`src/rtl/y86_fetch_decode_wb.sv`:
```
// y86_fetch_decode_wb
//   Y86-64 SEQ front end. Fetch splits the 10-byte instruction window into its
//   fields. Decode reads the register file. Writeback updates the register file
//   with valE/valM on the rising clock edge.
// Ports
//   clk, rst_n                  clock; asynchronous active-low reset of the register file
//   PC                          address of the current instruction
//   current_instruction[0:79]   bytes PC..PC+9, byte PC in bits [0:7]
//   cnd                         condition from execute; gates the cmovXX write
//   valE, valM                  ALU result and memory read data to write back
//   icode/ifun/rA/rB/valC/valP  fetched fields and next sequential PC
//   halt_prog, is_instruction_valid, pcvalid   status flags (pcvalid=1: PC out of range)
//   valA, valB                  decoded register operands
//   register_memory0..14        live register contents (%rax..%r14)
module y86_fetch_decode_wb #(
  parameter logic [63:0] IMEM_LIMIT = 64'd1023
) (
  input  logic               clk,
  input  logic               rst_n,
  input  logic        [63:0] PC,
  input  logic        [0:79] current_instruction,
  input  logic               cnd,
  input  logic signed [63:0] valE,
  input  logic signed [63:0] valM,
  output logic        [3:0]  icode,
  output logic        [3:0]  ifun,
  output logic        [3:0]  rA,
  output logic        [3:0]  rB,
  output logic        [63:0] valC,
  output logic        [63:0] valP,
  output logic               halt_prog,
  output logic               is_instruction_valid,
  output logic               pcvalid,
  output logic signed [63:0] valA,
  output logic signed [63:0] valB,
  output logic        [63:0] register_memory0,
  output logic        [63:0] register_memory1,
  output logic        [63:0] register_memory2,
  output logic        [63:0] register_memory3,
  output logic        [63:0] register_memory4,
  output logic        [63:0] register_memory5,
  output logic        [63:0] register_memory6,
  output logic        [63:0] register_memory7,
  output logic        [63:0] register_memory8,
  output logic        [63:0] register_memory9,
  output logic        [63:0] register_memory10,
  output logic        [63:0] register_memory11,
  output logic        [63:0] register_memory12,
  output logic        [63:0] register_memory13,
  output logic        [63:0] register_memory14
);

  typedef enum logic [3:0] {
    I_HALT   = 4'h0,
    I_NOP    = 4'h1,
    I_RRMOVQ = 4'h2,
    I_IRMOVQ = 4'h3,
    I_RMMOVQ = 4'h4,
    I_MRMOVQ = 4'h5,
    I_OPQ    = 4'h6,
    I_JXX    = 4'h7,
    I_CALL   = 4'h8,
    I_RET    = 4'h9,
    I_PUSHQ  = 4'hA,
    I_POPQ   = 4'hB
  } icode_e;

  localparam logic [3:0] RNONE = 4'hF;
  localparam logic [3:0] RRSP  = 4'h4;

  logic [63:0] r_regs [0:14];

  logic [7:0]  w_byte [0:9];
  logic [63:0] w_c_b2;   // bytes 2..9, little-endian
  logic [63:0] w_c_b1;   // bytes 1..8, little-endian
  logic [3:0]  w_srcA, w_srcB, w_dstE, w_dstM;
  logic        w_wr_ok;

  // Slicing the ascending [0:79] vector keeps bit 8k as the MSB of byte k.
  always_comb begin
    for (int unsigned k = 0; k < 10; k++) begin
      w_byte[k] = current_instruction[8*k +: 8];
    end
    w_c_b2 = '0;
    w_c_b1 = '0;
    for (int unsigned k = 0; k < 8; k++) begin
      w_c_b2[8*k +: 8] = w_byte[k+2];
      w_c_b1[8*k +: 8] = w_byte[k+1];
    end
  end

  // Fetch
  always_comb begin
    icode                = w_byte[0][7:4];
    ifun                 = w_byte[0][3:0];
    rA                   = RNONE;
    rB                   = RNONE;
    valC                 = '0;
    valP                 = PC + 64'd1;
    is_instruction_valid = 1'b1;
    case (icode)
      I_HALT, I_NOP, I_RET: valP = PC + 64'd1;
      I_RRMOVQ, I_OPQ, I_PUSHQ, I_POPQ: begin
        rA   = w_byte[1][7:4];
        rB   = w_byte[1][3:0];
        valP = PC + 64'd2;
      end
      I_IRMOVQ, I_RMMOVQ, I_MRMOVQ: begin
        rA   = w_byte[1][7:4];
        rB   = w_byte[1][3:0];
        valC = w_c_b2;
        valP = PC + 64'd10;
      end
      I_JXX, I_CALL: begin
        valC = w_c_b1;
        valP = PC + 64'd9;
      end
      default: is_instruction_valid = 1'b0;
    endcase
  end

  assign halt_prog = (icode == I_HALT);
  assign pcvalid   = (PC > IMEM_LIMIT);
  assign w_wr_ok   = is_instruction_valid && !halt_prog;

  // Decode: register selection
  always_comb begin
    w_srcA = RNONE;
    w_srcB = RNONE;
    w_dstE = RNONE;
    w_dstM = RNONE;
    case (icode)
      I_RRMOVQ: begin
        w_srcA = rA;
        if (cnd) w_dstE = rB;
      end
      I_IRMOVQ: w_dstE = rB;
      I_RMMOVQ: begin
        w_srcA = rA;
        w_srcB = rB;
      end
      I_MRMOVQ: begin
        w_srcB = rB;
        w_dstM = rA;
      end
      I_OPQ: begin
        w_srcA = rA;
        w_srcB = rB;
        w_dstE = rB;
      end
      I_CALL: begin
        w_srcB = RRSP;
        w_dstE = RRSP;
      end
      I_RET: begin
        w_srcA = RRSP;
        w_srcB = RRSP;
        w_dstE = RRSP;
      end
      I_PUSHQ: begin
        w_srcA = rA;
        w_srcB = RRSP;
        w_dstE = RRSP;
      end
      I_POPQ: begin
        w_srcA = RRSP;
        w_srcB = RRSP;
        w_dstE = RRSP;
        w_dstM = rA;
      end
      default: ;
    endcase
  end

  always_comb begin
    valA = (w_srcA == RNONE) ? '0 : r_regs[w_srcA];
    valB = (w_srcB == RNONE) ? '0 : r_regs[w_srcB];
  end

  // Writeback: the dstM assignment comes last so valM wins on a shared index.
  always_ff @(posedge clk or negedge rst_n) begin
    if (!rst_n) begin
      for (int unsigned i = 0; i < 15; i++) begin
        r_regs[i] <= '0;
      end
    end else if (w_wr_ok) begin
      if (w_dstE != RNONE) r_regs[w_dstE] <= valE;
      if (w_dstM != RNONE) r_regs[w_dstM] <= valM;
    end
  end

  assign register_memory0  = r_regs[0];
  assign register_memory1  = r_regs[1];
  assign register_memory2  = r_regs[2];
  assign register_memory3  = r_regs[3];
  assign register_memory4  = r_regs[4];
  assign register_memory5  = r_regs[5];
  assign register_memory6  = r_regs[6];
  assign register_memory7  = r_regs[7];
  assign register_memory8  = r_regs[8];
  assign register_memory9  = r_regs[9];
  assign register_memory10 = r_regs[10];
  assign register_memory11 = r_regs[11];
  assign register_memory12 = r_regs[12];
  assign register_memory13 = r_regs[13];
  assign register_memory14 = r_regs[14];

endmodule

```
`config.mk`:
```
export PLATFORM = asap7
export DESIGN_NAME = y86_fetch_decode_wb
export DESIGN_NICKNAME = d
export VERILOG_FILES = /design/src/rtl/y86_fetch_decode_wb.sv
export SDC_FILE = /design/constraint.sdc
export NUM_CORES = 2
export LEC_CHECK = 0
export ABC_AREA = 1
export BUFFER_PORTS_ARGS = -buffer_cell BUFx2_ASAP7_75t_R
export CAP_MARGIN = 20
export CORE_ASPECT_RATIO = 1.1
export CORE_MARGIN = 1.2
export CORE_UTILIZATION = 30
export CORNER = BC
export DETAILED_ROUTE_END_ITERATION = 8
export GPL_ROUTABILITY_DRIVEN = 0
export PLACE_DENSITY = 0.55
export SLEW_MARGIN = 20
export SYNTH_ARGS = -nofsm -noshare
export SYNTH_HDL_FRONTEND = slang
export SYNTH_SLANG_ARGS = --single-unit
```
`constraint.sdc`:
```
# times in ps, capacitances in fF
create_clock -name clk -period 540 [get_ports clk]
set_input_delay 108 -clock clk [delete_from_list [all_inputs] [get_ports clk]]
set_output_delay 108 -clock clk [all_outputs]
set_load 2 [all_outputs]
```
==> impl_metrics.py <==
metrics = {
    "outcome": {
        "status": "finished, final reports clean",
    },
    "drt": {
        "drtIter0Drc": 2191,
        "drc": 0,
        "firstDrtPassIters": 7,
        "drt-total-wl_um": 67000,
        "drt-vias-per-instance": 8.72,
        "wl_per_cell_um": 4.79,
        "vias": 121833,
        "ant_nets": 0,
    },
    "synthesis": {
        "synth_cell_types": 38,
        "yosys_warnings": 1,
        "synth_commonest_cells": "NAND2x1 (1,701), AOI21x1 (1,473), NOR2x1 (1,271)",
        "synth_area_um2": 1330,
        "yosys.area.top_type_share_pct": 27.4,
        "yosysTopAreaCell": "DFFASRHQNx1",
        "ys_ff_latch": 960,
        "synthCells": 10892,
        "yosysMostFrequentCell": "NAND2x1",
        "syn_avg_cell_area_um2": 0.122,
        "ys_seq_area_share_pct": 27.4,
        "synth_flop_cell": "DFFASRHQNx1",
        "synthTopCellsByArea": "DFFASRHQNx1 (27%), AOI21x1 (13%), NAND2x1 (11%), NAND3x1 (8.7%), OAI21x1 (8.7%)",
        "async_reset_ff_share_pct": 100,
    },
    "timing": {
        "finalClockSkew_ps": 0,
        "setup_violations": 0,
        "whs_ps": 31.0,
        "max_freq_mhz": 1870,
        "rsz0062_at_grt": "no",
        "timing.final.crit_share_pct": 99.2,
        "min_period_ps": 535,
        "maxSlewViolCount": 0,
        "timing_worst_slew_pin_value_ps": 288,
        "relSlewSlack_pct": 10.0,
        "hold_viol_final": 0,
    },
    "grt": {
        "grt_pass1_vias": 97039,
        "grt_pass1_wl_um": 86000,
        "grt_max_degree": 100,
        "overflow": 0,
        "track_usage_pct": 16.2,
    },
    "place": {
        "portBuffers": 1501,
        "placed_area_um2": 1500,
        "hpwl_um": 52900,
    },
    "setup_path": {
        "path_delay_family": "buffers and inverters",
        "start_kind": "input pin",
        "crit_required_ps": 432,
        "cpPeakStageDelay_ps": 29,
        "reg2reg_slack_ps": 421,
        "critPathMaxFanout": 40,
        "worst-setup-path-type": "in2out",
        "cp_slowest_cell": "AOI21x1",
        "cp.arrival_ps": 427,
        "crit_chain": "BUFx2 -> NAND2x2 -> NAND2x2 -> BUFx3 -> NAND2x2 -> OAI21x1 -> BUFx6f -> BUFx6f -> AOI21x1 -> AOI21x1 -> AOI21x1 -> OAI21x1 -> NAND2x1 -> BUFx2",
        "worst-path-buf-inv": 5,
        "crit_path_end_kind": "output port",
    },
    "floorplan": {
        "dieArea_um2": 4750,
        "die_x_um": 65.8,
        "core_area_um2": 4400,
        "rows": 257,
        "initial_utilization_pct": 30.2,
        "die_h_um": 72.2,
        "num_io_pins": 1510,
    },
    "final_layout": {
        "nFillCells": 22298,
        "drive_gt1_share_pct": 25.0,
        "diodes": 0,
        "final_area_um2": 1540,
        "post-route-util_pct": 35.0,
        "syn2layout_area_growth_pct": 15.8,
        "nets": 13437,
    },
    "worst_hold_path": {
        "hold_class": "in2reg",
    },
    "cts": {
        "cts_max_path_buffers": 3,
        "clk_latency_ps": 91,
        "cts_tree": "built",
        "cts_root_buffer": "BUFx16f",
        "htree_num_levels": 2,
        "cts_inserted_buffers": 61,
        "cts.sinks": 960,
        "path_clk_slew_ps": 15,
    },
    "pwr": {
        "power_density_nw_per_um2": 8200,
        "p_total_mw": 12.6,
        "cellLeakagePower_nw": 918,
        "peakVddDrop_mv": 4.63,
    },
    "job": {
        "maxCapViolations": 0,
    },
}
cell usage in the layout (no fill, tap or decap), drive strengths merged:
cell | synthesis | layout
BUF | 983 | 2315
AND2 | 623 | 623
DFFASRHQN | 960 | 960
AOI22 | 10 | 10
AND4 | 96 | 96
AOI211 | 128 | 128
OAI22 | 1 | 1
NOR2 | 1279 | 1279
OA211 | 1 | 1
FA | 2 | 2
CKINVDC | 0 | 4
AND3 | 125 | 125
INV | 1177 | 1195
TIEHI | 1 | 960
OR3 | 1 | 1
OAI21 | 987 | 987
XNOR2 | 18 | 18
NAND3 | 719 | 719
OA21 | 192 | 192
NOR3 | 69 | 69
NAND2 | 1714 | 1714
AO22 | 65 | 65
AO21 | 202 | 202
XOR2 | 40 | 40
OR2 | 9 | 9
OR4 | 9 | 9
OR5 | 8 | 8
AOI21 | 1473 | 1473
timing repair:
action,4_1_cts,5_1_grt
resized for setup,10,14
endpoints found under the setup margin,36,37
pin swaps,0,6
endpoints found under the hold margin,4,0
hold buffers,1,0
setup buffers,0,16
per-stage QoR:
| step | std cells | setup slack, ps | setup TNS, ps |
|---|---|---|---|
| after floorplan | 11851 | 72.2 | 0 |
| after global placement | 13849 | -30.3 | -645 |
| after detailed placement | 13849 | -32.0 | -683 |
| after CTS | 13958 | 2.92 | 0 |
| after global routing | 13978 | 2.57 | 0 |
| final | 13978 | 4.58 | 0 |
worst min-delay path, delay by kind of cell:
kind,cells,cell delay (ps)
AO/OA/AOI/OAI,1,10
AND/OR/NAND/NOR,1,6
buffers and inverters,1,16
metal layers:
metal  part of all wire, %  up-vias  wire length (µm)  global-route usage [%]
M2                      33    70790             22100                    34.1
M3                      48    10840             32300                    33.2
M6                    0.14       20                96                   0.163
M5                     5.3       58              3570                    4.95
M4                      13     1584              8960                    6.52
M1                       -    38541                 -                       -
M7                   0.024        -                16                  0.0196
area by class of cell:
type                       count  area, µm²  share of cell area (%)
sequential                   960        364                    23.7
multi-input combinational   7771        836                    54.4
timing repair buffer        2229        187                    12.2
tie                          960       42.0                    2.73
clock inverter                22       2.96                   0.192
tap                          773       22.5                    1.47
clock buffer                  86       31.2                    2.03
inverter                    1177       52.4                    3.40
power breakdown:
part           leakage [nW]  internal, mW  switching (mW)
combinational           780          2.13            3.89
clock                  33.6          1.77            1.17
sequential              105          2.97           0.670
total                   918          6.87            5.73
logic make-up after synthesis:
| family | count (synthesis) | synth area share [%] |
|---|---|---|
| AOI/OAI and AO/OA | 3059 | 26.9 |
| DFF | 960 | 27.4 |
| and+or+nand+nor | 4652 | 35.2 |
| buffers and inverters | 2160 | 9.78 |
| adders and majority gates | 2 | 0.0307 |
| other | 1 | 0.00329 |
| xor gates and xnor gates | 58 | 0.700 |
path summary, 6_finish.rpt:
check,startpoint,to,cells after the start
worst min register to register,register_memory11[4],register_memory11[4],1
min in group asynchronous,rst_n,register_memory3[60],2
max in group asynchronous,rst_n,register_memory11[29],4
worst max register to register,register_memory5[28],register_memory5[28],3
worst min-delay path,valM[8],register_memory1[8],3
worst max-delay path,current_instruction[3],valB[58],14
No activity file was read; power rests on OpenSTA's default activity.
